==> config.mk <==
export PLATFORM = ihp-sg13g2
export DESIGN_NAME = sync_fifo
export DESIGN_NICKNAME = d
export VERILOG_FILES = /design/src/rtl/fifo_pkg.sv /design/src/rtl/fifo_mem.sv /design/src/rtl/sync_fifo.sv
export SDC_FILE = /design/constraint.sdc
export NUM_CORES = 1
export LEC_CHECK = 0
export BUFFER_PORTS_ARGS = -buffer_cell sg13g2_buf_2
export CORE_MARGIN = 18
export CORE_UTILIZATION = 55
export DETAILED_ROUTE_END_ITERATION = 16
export GPL_ROUTABILITY_DRIVEN = 0
export PLACE_DENSITY = 0.78
export SETUP_SLACK_MARGIN = 0.02
export SYNTH_ARGS = -nofsm -noshare
export SYNTH_HDL_FRONTEND = slang
export SYNTH_HIERARCHICAL = 1
export SYNTH_SLANG_ARGS = --single-unit
==> constraint.sdc <==
create_clock -name clk -period 4.3 [get_ports clk]
set_input_delay 0.86 -clock clk [delete_from_list [all_inputs] [get_ports clk]]
set_output_delay 0.86 -clock clk [all_outputs]
set_load 0.03 [all_outputs]
==> src/rtl/fifo_pkg.sv <==
// Shared helpers for the single-clock FIFO.
//   level_width(size)  : width of a counter that can hold 0..size
//   ptr_inc(ptr, size) : pointer increment that wraps from size-1 to 0
//                        (compare-and-reset, so depth need not be 2^n)
//   thresh_ok(...)     : legality check for depth and the two thresholds
package fifo_pkg;

  function automatic int level_width(input int size);
    return $clog2(size + 1);
  endfunction

  function automatic int unsigned ptr_inc(input int unsigned ptr, input int unsigned size);
    return (ptr == size - 32'd1) ? 32'd0 : ptr + 32'd1;
  endfunction

  function automatic bit thresh_ok(input int size, input int afThresh, input int aeThresh);
    return (size >= 2) && (afThresh >= 1) && (afThresh <= size) &&
           (aeThresh >= 0) && (aeThresh <= size - 1);
  endfunction

endpackage

==> src/rtl/fifo_mem.sv <==
// Simple dual-port RAM, BITS x SIZE, for the single-clock FIFO.
// One synchronous write port and one registered read port; the read
// register only updates when rdEn_i is high, so it holds its last value.
// Ports:
//   clk_i            clock
//   rstN_i           synchronous active-low reset (read register only)
//   wrEn_i/wrAddr_i/wrData_i   write port
//   rdEn_i/rdAddr_i  read request and address
//   rdData_o         registered read data
module fifo_mem #(
  parameter int BITS = 32,
  parameter int SIZE = 16,
  parameter int AW   = $clog2(SIZE)
) (
  input  logic            clk_i,
  input  logic            rstN_i,
  input  logic            wrEn_i,
  input  logic [AW-1:0]   wrAddr_i,
  input  logic [BITS-1:0] wrData_i,
  input  logic            rdEn_i,
  input  logic [AW-1:0]   rdAddr_i,
  output logic [BITS-1:0] rdData_o
);

  logic [BITS-1:0] mem_q [SIZE];
  logic [BITS-1:0] rdData_q;

  // Storage array is deliberately not reset; the FIFO pointers define validity.
  always_ff @(posedge clk_i) begin
    if (wrEn_i) begin
      mem_q[wrAddr_i] <= wrData_i;
    end
  end

  // Read register is reset so the FIFO output starts at zero.
  always_ff @(posedge clk_i) begin
    if (!rstN_i) begin
      rdData_q <= '0;
    end else if (rdEn_i) begin
      rdData_q <= mem_q[rdAddr_i];
    end
  end

  assign rdData_o = rdData_q;

endmodule

==> src/rtl/sync_fifo.sv <==
// Single-clock parameterised FIFO with programmable almost-full/almost-empty
// thresholds, fill-level output, synchronous flush and sticky
// overflow/underflow flags. Depth may be any integer >= 2.
// Compile-time option: define SYNC_FIFO_FWFT_EN for first-word-fall-through.
// Ports:
//   clk, rst_n (sync, active-low)     clock and reset
//   p_clear                           synchronous flush (below reset in priority)
//   p_write_en/p_write_data           write request and data
//   p_write_full/p_write_almost_full  registered write-side flags
//   p_read_en/p_read_data             pop request and read data
//   p_read_empty/p_read_almost_empty  registered read-side flags
//   p_level                           current word count
//   p_overflow/p_underflow            sticky rejected-write/read flags
module sync_fifo
  import fifo_pkg::*;
#(
  parameter int BITS      = 32,
  parameter int SIZE      = 16,
  parameter int AF_THRESH = SIZE - 2,
  parameter int AE_THRESH = 2
) (
  input  logic                         clk,
  input  logic                         rst_n,
  input  logic                         p_clear,
  input  logic                         p_write_en,
  input  logic [BITS-1:0]              p_write_data,
  output logic                         p_write_full,
  output logic                         p_write_almost_full,
  input  logic                         p_read_en,
  output logic [BITS-1:0]              p_read_data,
  output logic                         p_read_empty,
  output logic                         p_read_almost_empty,
  output logic [level_width(SIZE)-1:0] p_level,
  output logic                         p_overflow,
  output logic                         p_underflow
);

  localparam int LW = level_width(SIZE);
  localparam int PW = $clog2(SIZE);

  if (!thresh_ok(SIZE, AF_THRESH, AE_THRESH)) begin : gBadParams
    $fatal(1, "sync_fifo: illegal SIZE/AF_THRESH/AE_THRESH combination");
  end

  logic [PW-1:0] wrPtr_q, wrPtr_d, rdPtr_q, rdPtr_d;
  logic [LW-1:0] level_q, level_d;
  logic          full_q, full_d, empty_q, empty_d;
  logic          aFull_q, aFull_d, aEmpty_q, aEmpty_d;
  logic          overflow_q, overflow_d, underflow_q, underflow_d;
  logic          wrAccept, rdAccept, ramRe, memWe, memRe;

  assign wrAccept = p_write_en && !full_q;
  assign rdAccept = p_read_en && !empty_q;

`ifdef SYNC_FIFO_FWFT_EN
  // The RAM read register doubles as the output holding register; outValid
  // says whether it currently holds the head word. The RAM is refilled
  // whenever it has words and the holder is free or being popped.
  logic          outValid_q, outValid_d;
  logic [LW-1:0] ramCount;
  assign ramCount = level_q - LW'(outValid_q);
  assign ramRe    = (ramCount != '0) && (!outValid_q || rdAccept);
`else
  assign ramRe = rdAccept;
`endif

  // Memory is untouched by reset and flush so discarded data is simply orphaned.
  assign memWe = rst_n && !p_clear && wrAccept;
  assign memRe = rst_n && !p_clear && ramRe;

  // Next-state for pointers, level, sticky flags, then flags from the new level.
  always_comb begin
    wrPtr_d     = wrPtr_q;
    rdPtr_d     = rdPtr_q;
    level_d     = level_q;
    overflow_d  = overflow_q;
    underflow_d = underflow_q;
`ifdef SYNC_FIFO_FWFT_EN
    outValid_d  = outValid_q;
`endif
    if (p_clear) begin
      wrPtr_d     = '0;
      rdPtr_d     = '0;
      level_d     = '0;
      overflow_d  = 1'b0;
      underflow_d = 1'b0;
`ifdef SYNC_FIFO_FWFT_EN
      outValid_d  = 1'b0;
`endif
    end else begin
      if (wrAccept) begin
        wrPtr_d = PW'(ptr_inc(32'(wrPtr_q), SIZE));
      end
      if (ramRe) begin
        rdPtr_d = PW'(ptr_inc(32'(rdPtr_q), SIZE));
      end
      case ({wrAccept, rdAccept})
        2'b10:   level_d = level_q + LW'(1);
        2'b01:   level_d = level_q - LW'(1);
        default: level_d = level_q;
      endcase
      if (p_write_en && full_q) begin
        overflow_d = 1'b1;
      end
      if (p_read_en && empty_q) begin
        underflow_d = 1'b1;
      end
`ifdef SYNC_FIFO_FWFT_EN
      if (ramRe) begin
        outValid_d = 1'b1;
      end else if (rdAccept) begin
        outValid_d = 1'b0;
      end
`endif
    end
    full_d   = (level_d == LW'(SIZE));
    aFull_d  = (level_d >= LW'(AF_THRESH));
    aEmpty_d = (level_d <= LW'(AE_THRESH));
`ifdef SYNC_FIFO_FWFT_EN
    // With fall-through, empty means nothing is presented on the output yet.
    empty_d  = !outValid_d;
`else
    empty_d  = (level_d == '0);
`endif
  end

  // State registers; reset takes priority over everything including flush.
  always_ff @(posedge clk) begin
    if (!rst_n) begin
      wrPtr_q     <= '0;
      rdPtr_q     <= '0;
      level_q     <= '0;
      full_q      <= 1'b0;
      empty_q     <= 1'b1;
      aFull_q     <= 1'b0;
      aEmpty_q    <= 1'b1;
      overflow_q  <= 1'b0;
      underflow_q <= 1'b0;
`ifdef SYNC_FIFO_FWFT_EN
      outValid_q  <= 1'b0;
`endif
    end else begin
      wrPtr_q     <= wrPtr_d;
      rdPtr_q     <= rdPtr_d;
      level_q     <= level_d;
      full_q      <= full_d;
      empty_q     <= empty_d;
      aFull_q     <= aFull_d;
      aEmpty_q    <= aEmpty_d;
      overflow_q  <= overflow_d;
      underflow_q <= underflow_d;
`ifdef SYNC_FIFO_FWFT_EN
      outValid_q  <= outValid_d;
`endif
    end
  end

  fifo_mem #(
    .BITS(BITS),
    .SIZE(SIZE),
    .AW  (PW)
  ) uMem (
    .clk_i   (clk),
    .rstN_i  (rst_n),
    .wrEn_i  (memWe),
    .wrAddr_i(wrPtr_q),
    .wrData_i(p_write_data),
    .rdEn_i  (memRe),
    .rdAddr_i(rdPtr_q),
    .rdData_o(p_read_data)
  );

  assign p_write_full        = full_q;
  assign p_write_almost_full = aFull_q;
  assign p_read_empty        = empty_q;
  assign p_read_almost_empty = aEmpty_q;
  assign p_level             = level_q;
  assign p_overflow          = overflow_q;
  assign p_underflow         = underflow_q;

endmodule

==> results of run 1 <==
-- stage by stage --
| stage | cells | worst slack (ps) | total power, mW | utilization [%] |
|---|---|---|---|---|
| CTS | 2820 | 1680 | 12.7 | 63.2 |
| floorplan | 2618 | 2300 | 7.75 | - |
| finish | 2820 | 1640 | 12.7 | 63.2 |
| global route | 2820 | 1530 | 13.0 | 63.2 |
| detailed placement | 2722 | 1320 | 7.85 | 58.2 |
| global placement | 2722 | 1380 | 7.84 | 58.2 |
-- worst max-delay path by stage --
stage | startpoint | to | slack [ps] | depth (start not counted)
6_report | rst_n | uMem/mem_q[12][17] | 1640 | 8
5_1_grt | rst_n | uMem/mem_q[12][17] | 1530 | 8
4_1_cts | rst_n | uMem/mem_q[12][17] | 1680 | 8
3_5_place_dp | rst_n | uMem/mem_q[12][17] | 1320 | 8
3_3_place_gp | rst_n | uMem/mem_q[12][17] | 1380 | 8
2_1_floorplan | p_clear | uMem/mem_q[10][10] | 2300 | 9
-- area by class of cell --
type,count,area [µm²]
Inverter,4,21.8
Clock buffer,98,4450
Multi-Input combinational cell,1265,18000
Sequential cell,563,27600
Tie cell,563,4090
Timing Repair Buffer,327,2520
Fill cell,4027,33100
-- power by group through the flow --
stage | sequential, mW | combinational, mW | clock, mW
after floorplan | 7.42 | 0.329 | 0
after detailed placement | 7.45 | 0.406 | 0
after global routing | 7.40 | 0.464 | 5.11
final | 7.39 | 0.420 | 4.89
after CTS | 7.39 | 0.409 | 4.92
after global placement | 7.44 | 0.396 | 0
-- kinds of logic (layout without fill, tap and decap cells) --
kind of cell | Yosys count | count (layout) | synth area share [%]
other cells | 2 | 563 | 0.0291
xor+xnor | 12 | 12 | 0.350
compound gates | 242 | 242 | 4.70
buf+inv | 227 | 429 | 8.49
flops | 563 | 563 | 55.3
simple gates | 432 | 432 | 7.70
mux | 579 | 579 | 23.4
-- Yosys cell counts (all sizes together) --
cell,count
and4,1
nand2,83
nand3,91
a21oi,5
buf,223
nor4,1
and2,4
nand3b,1
nor3,9
xnor2,5
mux4,42
inv,4
tiehi,2
and3,3
xor2,7
nand4,13
dfrbpq,563
a21o,2
mux2,537
nor2b,8
o21ai,156
nand2b,179
a22oi,79
nor2,39
-- cell usage in the layout (no fill, tap or decap), types with 4 or more instances in the layout --
cell type	count
a21oi_1	5
a22oi_1	79
and2_1	4
buf_1	244
buf_16	98
buf_2	83
dfrbpq_1	563
inv_1	4
mux2_1	366
mux2_2	171
mux4_1	42
nand2_1	81
nand2b_1	176
nand3_1	91
nand4_1	13
nor2_1	37
nor2b_2	5
nor3_2	6
o21ai_1	156
tiehi	563
xnor2_1	5
xor2_1	7
-- worst min-delay path: stages (launching register included) --
cell	delay [ps]
dfrbpq_1	170
a21oi_1	40
nor2_1	30
-- layer usage --
layer   wire length, µm  track usage (%)
Metal2            46100             24.1
Metal3            38800             16.3
Metal4             2510            0.433
Metal5               19                0
-- state kept, by name, indices dropped and copies added (netlist names) --
| register | cells |
|---|---|
| p_level | 5 |
| p_overflow | 1 |
| p_read_almost_empty | 1 |
| p_read_empty | 1 |
| p_underflow | 1 |
| p_write_almost_full | 1 |
| p_write_full | 1 |
| rdPtr_q | 4 |
| uMem/mem_q | 512 |
| uMem/rdData_o | 32 |
| wrPtr_q | 4 |
==> impl_metrics.json, run 1 <==
{
  "tns_ps": 0,
  "routed_wl_um": 87400,
  "skew_ps": 4.78,
  "chipWidth_um": 337,
  "p_int_mw": 10.8,
  "cts_sinks": 563,
  "relSlewSlack_pct": 72.8,
  "cpMostUsedCell": "nor2_1",
  "worst_pin_slew_ps": 681,
  "start_util_pct": 55.5,
  "hold_class": "flop to flop",
  "port_buffers": 79,
  "design.die.area_mm2": 0.114,
  "ff2ff_path_depth": 7,
  "layout-drive-gt1-share_pct": 13.1,
  "cts_buffers": 88,
  "holdBufCountCts": 0,
  "grt_pass1_wl_um": 134000,
  "hp-start": "p_underflow",
  "io-pin-count": 80,
  "grt-ovfl-total": 0,
  "status": "finished with violations",
  "fp.dieH_um": 337,
  "design_area_mm2": 0.0567,
  "antenna_found_initial": 0,
  "synth_area_leaders": "dfrbpq_1, mux2_1, mux2_2",
  "route.detailed.drc": 0,
  "max_stage_delay_ps": 520,
  "core_mm2": 0.0897,
  "nets": 2849,
  "area_delta_synth_final_pct": 13.7,
  "grt_max_degree": 17,
  "dpl_cell_area_mm2": 0.0522,
  "rsz0062_at_grt": "false",
  "pwr_density_cell_mw_per_mm2": 224,
  "critical_path_class": "input port to flop",
  "dp_hpwl_um": 64900,
  "timing.rr.end": "uMem/mem_q[12][17]",
  "hold_path_end": "p_underflow",
  "fin_crit_sh_pct": 61.9,
  "synth_warnings": 4,
  "ant_nets": 0,
  "postCtsSetupBuffers": 0,
  "drv_fanout": 1,
  "dr.pass1.iters": 5,
  "critPathBufInv": 2,
  "r2r-start": "p_write_full",
  "maxSlewViolCount": 0,
  "cp.required_ps": 4500,
  "cp_slowest_cell": "nor2_1",
  "ys_seq_elements": 563,
  "h-tree-depth": 4,
  "period_needed_ps": 2660,
  "switching_share_pct": 14.7,
  "tap_cells": 0,
  "diodes": 0,
  "yosysUniqueCellTypes": 34,
  "clkPwrFrac_pct": 38.5,
  "ir_drop_mv": 3.86,
  "power_frac_seq_pct": 58.2,
  "violations": "max-fanout violations",
  "min_path_cells": 2,
  "synthesis.area_mm2": 0.0498,
  "yosysSeqAreaShare_pct": 55.3,
  "critical_path.cell_chain": "buf_2 -> nand2b_1 -> nor2_1 -> nor2b_2 -> nand2b_2 -> nor2_1 -> buf_1 -> mux2_2",
  "cts.path.max_buffers": 3,
  "cp-end-kind": "flop",
  "synth_top_area_share_pct": 55.3,
  "via_per_inst": 6.00,
  "drt_iter0_markers": 927,
  "clk_pin_slew_worst_paths_ps": 20,
  "rows": 79,
  "syn_inst": 2057,
  "p_leak_nw": 2470,
  "netlist.top_cell.by_area": "dfrbpq_1",
  "grt_usage_pct": 10.0,
  "crit_fanout": 8,
  "ctsResizeCount": 0,
  "start_kind": "input port",
  "hold_violations": 0,
  "r2r_slack_ps": 2120,
  "cts_tree": "done",
  "setup_viol": 0,
  "p_switching_mw": 1.87,
  "drv_cap": 0,
  "synth_area_per_cell_um2": 24.2,
  "vias": 16919,
  "combPwrFrac_pct": 3.3,
  "cts_root_buf": "buf_16",
  "crit_family": "simple AND/OR/NAND/NOR gates",
  "cp.arrival_ps": 2870,
  "hold-worst-slack_ps": 283,
  "fmax_mhz": 376,
  "clock_latency_ps": 320,
  "grt_pass1_vias": 18235,
  "wl_per_cell_um": 31.0
}
Power figures use the tool's default switching activity.
==> run 2: changes to the inputs <==
--- a/config.mk
+++ b/config.mk
@@ -5,12 +5,13 @@
 export SDC_FILE = /design/constraint.sdc
 export NUM_CORES = 1
 export LEC_CHECK = 0
+export ABC_AREA = 1
 export BUFFER_PORTS_ARGS = -buffer_cell sg13g2_buf_2
 export CORE_MARGIN = 18
 export CORE_UTILIZATION = 55
 export DETAILED_ROUTE_END_ITERATION = 16
 export GPL_ROUTABILITY_DRIVEN = 0
-export PLACE_DENSITY = 0.78
+export PLACE_DENSITY = 0.8
 export SETUP_SLACK_MARGIN = 0.02
 export SYNTH_ARGS = -nofsm -noshare
 export SYNTH_HDL_FRONTEND = slang
==> constraint.sdc (replaced) <==
create_clock -name clk -period 2.4 [get_ports clk]
set_input_delay 0.48 -clock clk [delete_from_list [all_inputs] [get_ports clk]]
set_output_delay 0.48 -clock clk [all_outputs]
set_load 0.03 [all_outputs]
==> run 2 against run 1 <==
Against the previous run: the flow still finishes with violations (max-fanout violations); non-clock buffer count increased by 148; cell area rose by 6.3%; setup slack worse by 1300 ps; sequential power up 76%; via count grew 39%; core utilization rose by 0.31 points; sequential share of layout area down 2.9 points; register-to-register slack got worse by 1500 ps; synthesized cell count is 61% higher; critical path depth rose by 3; clock power rose by 80%; critical path type unchanged; critical endpoint is now uMem/mem_q[9][24]; largest power group unchanged.
==> impl_metrics.json, run 2 <==
{
  "setup.worst_path.end": "uMem/mem_q[9][24]",
  "ys_seq_elements": 563,
  "core_mm2": 0.0949,
  "r2r_slack_ps": 640,
  "synth.top_cells.by_count": "nand2_1, dfrbpq_1, o21ai_1",
  "rows": 81,
  "route.detailed.drc": 0,
  "violations": "max-fanout violations",
  "fp.dieH_um": 347,
  "vias": 23543,
  "synth_warnings": 4,
  "post-route-util_pct": 63.5,
  "skew_ps": 11.2,
  "netlist.top_cell.by_area": "dfrbpq_1",
  "port_buffers": 79,
  "design.die.area_mm2": 0.120,
  "grt-ovfl-total": 0,
  "yosysSeqAreaShare_pct": 52.0,
  "syn_inst": 3305,
  "final_common_cell": "nand2_1",
  "final_cell_mix": "nand2_1, dfrbpq_1, tiehi",
  "grt_pass1_vias": 23152,
  "diodes": 0,
  "ant_nets": 0,
  "yosysUniqueCellTypes": 30,
  "clk_pin_slew_worst_paths_ps": 20,
  "status": "finished with violations",
  "cts_buffers": 88,
  "cp-startpoint": "rst_n",
  "max_stage_delay_ps": 330,
  "grt_pass1_wl_um": 158000,
  "crit_family": "simple AND/OR/NAND/NOR gates",
  "hold-worst-slack_ps": 286,
  "tns_ps": 0,
  "cts.path.max_buffers": 3,
  "clock_latency_ps": 340,
  "cp.required_ps": 2600,
  "timing.rr.end": "uMem/mem_q[9][24]",
  "io-pin-count": 80,
  "fin_crit_sh_pct": 85.3,
  "cts_tree": "done",
  "tap_cells": 0,
  "cts_sinks": 563,
  "yosysMostFrequentCell": "nand2_1",
  "synthesis.area_mm2": 0.0531,
  "p_leak_nw": 2510,
  "nets": 4194,
  "layout-drive-gt1-share_pct": 8.88,
  "cpMostUsedCell": "nor2_1",
  "hold_violations": 0,
  "critical_path_class": "input port to flop",
  "grt_usage_pct": 10.9,
  "grt_max_degree": 17,
  "drv_cap": 0,
  "power_mw": 22.8,
  "period_needed_ps": 2050,
  "via_per_inst": 5.65,
  "cts_root_buf": "buf_16",
  "routed_wl_um": 102000,
  "drt_iter0_markers": 1398,
  "drv_fanout": 1,
  "r2r-start": "p_write_full",
  "area_delta_synth_final_pct": 13.5,
  "cp-end-kind": "flop",
  "synth_area_leaders": "dfrbpq_1, nand2_1, o21ai_1",
  "ff2ff_path_depth": 9,
  "critical_path.cell_chain": "buf_2 -> inv_1 -> nor2_1 -> inv_1 -> nor2_1 -> nand3_1 -> nor2_1 -> buf_8 -> buf_1 -> nor2_1 -> a21oi_1",
  "holdBufCountCts": 0,
  "antenna_found_initial": 0,
  "start_kind": "input port",
  "critPathBufInv": 5,
  "hold_class": "flop to flop",
  "worst_pin_slew_ps": 399,
  "dr.pass1.iters": 5,
  "wl_per_cell_um": 24.5,
  "synth_area_per_cell_um2": 16.1,
  "dp_hpwl_um": 76200,
  "synth_top_area_share_pct": 52.0,
  "postCtsSetupBuffers": 0,
  "path_depth": 11,
  "chipWidth_um": 347,
  "setup_viol": 0,
  "cp.arrival_ps": 2250,
  "maxSlewViolCount": 0,
  "regMostFlops": "uMem/mem_q",
  "pwr_density_cell_mw_per_mm2": 379,
  "fmax_mhz": 488,
  "relSlewSlack_pct": 84.1,
  "start_util_pct": 55.9,
  "rsz0062_at_grt": "false",
  "ctsResizeCount": 0,
  "ir_drop_mv": 11.1,
  "h-tree-depth": 4,
  "crit_fanout": 8,
  "cp_slowest_cell": "nor2_1",
  "synth_ff_type": "dfrbpq_1",
  "largest_reg_flops": 512
}
==> run 2: cell types whose count changed after synthesis, sizes merged, moves of 94 or more <==
cell | previous run | this run
o21ai | 156 | 518
nand3 | 91 | 327
nand2 | 83 | 1003
nor2 | 39 | 135
inv | 4 | 189
a21oi | 5 | 99
mux2 | 537 | 0
==> run 2: routing by layer <==
layer   share of wire (%)  vias up  track usage [%]  wire (µm)
Metal1                  -    12249                -          -
Metal2                 51    10599             27.1      52400
Metal3                 44      681             17.5      45100
Metal4                4.5       14            0.105       4590
Metal5               0.14        -                0        140
==> run 2: worst min-delay path by stage <==
stage	start	to	slack, ps	cells past startpoint
2_1_floorplan	uMem/mem_q[0][10]	uMem/mem_q[0][10]	260	2
3_3_place_gp	uMem/mem_q[7][22]	uMem/mem_q[7][22]	280	2
3_5_place_dp	uMem/mem_q[0][21]	uMem/mem_q[0][21]	280	2
4_1_cts	p_write_data[2]	uMem/mem_q[5][2]	240	3
5_1_grt	rst_n	p_level[0]	240	2
6_report	uMem/mem_q[12][4]	uMem/mem_q[12][4]	290	2
==> run 2: metrics by stage <==
stage          instance area [µm²]  worst slack [ps]  std cells
3_5_place_dp                 55800              75.8       4067
2_1_floorplan                57200               747       3866
5_1_grt                      60300               245       4165
6_report                     60300               352       4165
4_1_cts                      60300               444       4165
3_3_place_gp                 55800               227       4067
==> run 2: cell type report <==
cell class	instances	area [µm²]
fill	4726	34700
tie	563	4090
sequential	563	27600
multi-input combinational	2277	19200
timing repair buffer	475	3890
inverter	189	1070
clock buffer	98	4450
==> run 2: kinds of logic after synthesis <==
| kind of cell | synth area share, % |
|---|---|
| flops | 52.0 |
| compound gates | 10.7 |
| buf+inv | 11.9 |
| xor+xnor | 0.0820 |
| other cells | 0.0273 |
| simple gates | 25.4 |
==> run 2: tightest hold or removal path, delay by kind of cell, from the launching register on <==
kind,cells,cell delay (ps)
AND/OR/NAND/NOR,1,40
flip-flops,1,170
AO/OA/AOI/OAI,1,40
==> run 2: report_power, final <==
part	switching (mW)	internal, mW	total, mW
clock	2.89	5.92	8.82
combinational	0.588	0.359	0.948
sequential	0.0969	12.9	13.0
==> run 3: changes to the inputs <==
--- a/config.mk
+++ b/config.mk
@@ -11,9 +11,8 @@
 export CORE_UTILIZATION = 55
 export DETAILED_ROUTE_END_ITERATION = 16
 export GPL_ROUTABILITY_DRIVEN = 0
-export PLACE_DENSITY = 0.8
+export PLACE_DENSITY = 0.81
 export SETUP_SLACK_MARGIN = 0.02
 export SYNTH_ARGS = -nofsm -noshare
 export SYNTH_HDL_FRONTEND = slang
-export SYNTH_HIERARCHICAL = 1
 export SYNTH_SLANG_ARGS = --single-unit
==> run 3 against run 2 <==
Against the previous run: the run still ends with max-fanout violations unresolved; cell area decreased by 5.0%; synthesized cell count decreased by 13%; register-to-register slack got worse by 260 ps; first-iteration DRC count increased by 9.7%; sequential share of layout area increased by 2.4 points; cell count decreased by 10%; sequential cell count unchanged; clock power about the same; critical path depth increased by 1; routed wire length decreased by 2.4%; sequential power about the same; count of clock-buffer cells in the layout unchanged; highest routed layer unchanged.
==> impl_metrics.json, run 3 <==
{
  "design.die.area_mm2": 0.110,
  "io-pin-count": 80,
  "grt_pass1_vias": 21796,
  "drv_cap": 0,
  "cts_root_buf": "buf_16",
  "synth_ff_type": "dfrbpq_1",
  "routed_wl_um": 99700,
  "synth.top_cells.by_count": "nand2_1, o21ai_1, dfrbpq_1",
  "setup_viol": 0,
  "post-route-util_pct": 66.6,
  "tap_cells": 0,
  "rows": 77,
  "rsz0062_at_grt": "false",
  "violations": "max-fanout violations",
  "layoutNonFillerInstCount": 3737,
  "core_mm2": 0.0859,
  "fin_crit_sh_pct": 84.0,
  "tns_ps": 0,
  "start_util_pct": 55.9,
  "yosysMostFrequentCell": "nand2_1",
  "fmax_mhz": 496,
  "port_buffers": 79,
  "diodes": 0,
  "drt_iter0_markers": 1533,
  "cts_buffers": 88,
  "netlist.top_cell.by_area": "dfrbpq_1",
  "cts_tree": "done",
  "maxSlewViolCount": 0,
  "synth_warnings": 1,
  "area_delta_synth_final_pct": 19.2,
  "vias": 22159,
  "cts_sinks": 563,
  "yosysUniqueCellTypes": 29,
  "clock_latency_ps": 330,
  "ir_drop_mv": 17.2,
  "clk_pin_slew_worst_paths_ps": 30,
  "synthesis.area_mm2": 0.0480,
  "hold-worst-slack_ps": 285,
  "synth_area_leaders": "dfrbpq_1, o21ai_1, nand2_1",
  "power_mw": 22.9,
  "regMostFlops": "uMem.mem_q",
  "largest_reg_flops": 512,
  "cts.path.max_buffers": 3,
  "wl_per_cell_um": 26.7,
  "cp-end-kind": "flop",
  "hold_violations": 0,
  "cp.arrival_ps": 2210,
  "dp.cells": 3639,
  "grt_pass1_wl_um": 153000,
  "dr.pass1.iters": 5,
  "skew_ps": 5.68,
  "ys_seq_elements": 563,
  "nets": 3766,
  "layout-drive-gt1-share_pct": 6.72,
  "postCtsSetupBuffers": 0,
  "cp.required_ps": 2600,
  "period_needed_ps": 2020,
  "ant_nets": 0,
  "yosysSeqAreaShare_pct": 57.4,
  "drv_fanout": 1,
  "antenna_found_initial": 0,
  "dp_hpwl_um": 74000,
  "relSlewSlack_pct": 85.8,
  "pwr_density_cell_mw_per_mm2": 401,
  "worst_pin_slew_ps": 357,
  "ctsResizeCount": 0,
  "fp.dieH_um": 332,
  "grt-ovfl-total": 0,
  "h-tree-depth": 4,
  "final_cell_mix": "nand2_1, o21ai_1, dfrbpq_1, tiehi, buf_1",
  "chipWidth_um": 332,
  "status": "finished with violations",
  "crit_fanout": 8,
  "critical_path_class": "flop to flop",
  "start_kind": "flop",
  "hold_class": "flop to flop",
  "grt_usage_pct": 11.6,
  "grt_max_degree": 17,
  "p_leak_nw": 2130,
  "synth_top_area_share_pct": 57.4,
  "via_per_inst": 5.93,
  "final_common_cell": "nand2_1",
  "syn_inst": 2859,
  "holdBufCountCts": 0,
  "route.detailed.drc": 0,
  "synth_area_per_cell_um2": 16.8
}
## run 3: cell types whose count changed after synthesis, sizes merged, moves of 46 or more
cell	before	now
a21oi	99	154
a22oi	0	47
inv	189	75
nand2	1003	626
nand2b	136	200
nand3	327	254
nor2	135	56
o21ai	518	564
## run 3: cells by family after synthesis
family / after synthesis / share of synthesized area, %
buffers and inverters: 332 / 7.24
other: 1 / 0.0151
DFF: 563 / 57.4
xor gates and xnor gates: 4 / 0.121
muxes: 1 / 0.0378
AOI/OAI and AO/OA: 798 / 15.6
and+or+nand+nor: 1160 / 19.5
## run 3: layout make-up
cell class | count | area (µm²)
clock buffers | 98 | 4450
fillers | 4094 | 28700
inverters | 75 | 445
multi-input cells | 1963 | 17000
flip-flops and latches | 563 | 27600
tie cells | 563 | 4090
repair buffers | 475 | 3710
## run 3: worst paths after layout
path,startpoint,end,slack (ps),cells past startpoint
min,uMem.mem_q[4][17],uMem.mem_q[4][17],280,2
max,rdPtr_q[1],uMem.rdData_o[8],380,12
max reg2reg,rdPtr_q[1],uMem.rdData_o[8],380,12
min reg2reg,uMem.mem_q[4][17],uMem.mem_q[4][17],280,2
## run 3: through the flow
step | area, µm² | setup slack (ps)
2_1_floorplan | 52100 | 943
3_3_place_gp | 52800 | 318
3_5_place_dp | 52800 | 275
4_1_cts | 57300 | 396
5_1_grt | 57300 | 187
6_report | 57300 | 383
## run 3: worst max-delay path, cell delays in order, from the launching register on
cell,delay (ps)
dfrbpq_1,200
inv_2,130
buf_2,180
buf_1,220
buf_1,220
buf_1,170
buf_1,210
nand3_1,140
nand3_1,60
nand3_1,90
a21oi_1,140
a21oi_1,60
nor2_1,60
## run 3: metal layers
metal	part of all wire, %	GRT usage (%)	wire length, µm
Metal5	0.28	0	275
Metal4	4.5	0.165	4520
Metal3	44	18.7	44200
Metal2	51	28.5	50700
## run 3: power by group
part / total, mW / internal, mW / switching (mW)
clock network: 8.79 / 5.92 / 2.86
logic: 0.938 / 0.325 / 0.613
registers: 13.2 / 13.1 / 0.108
total: 22.9 / 19.4 / 3.58
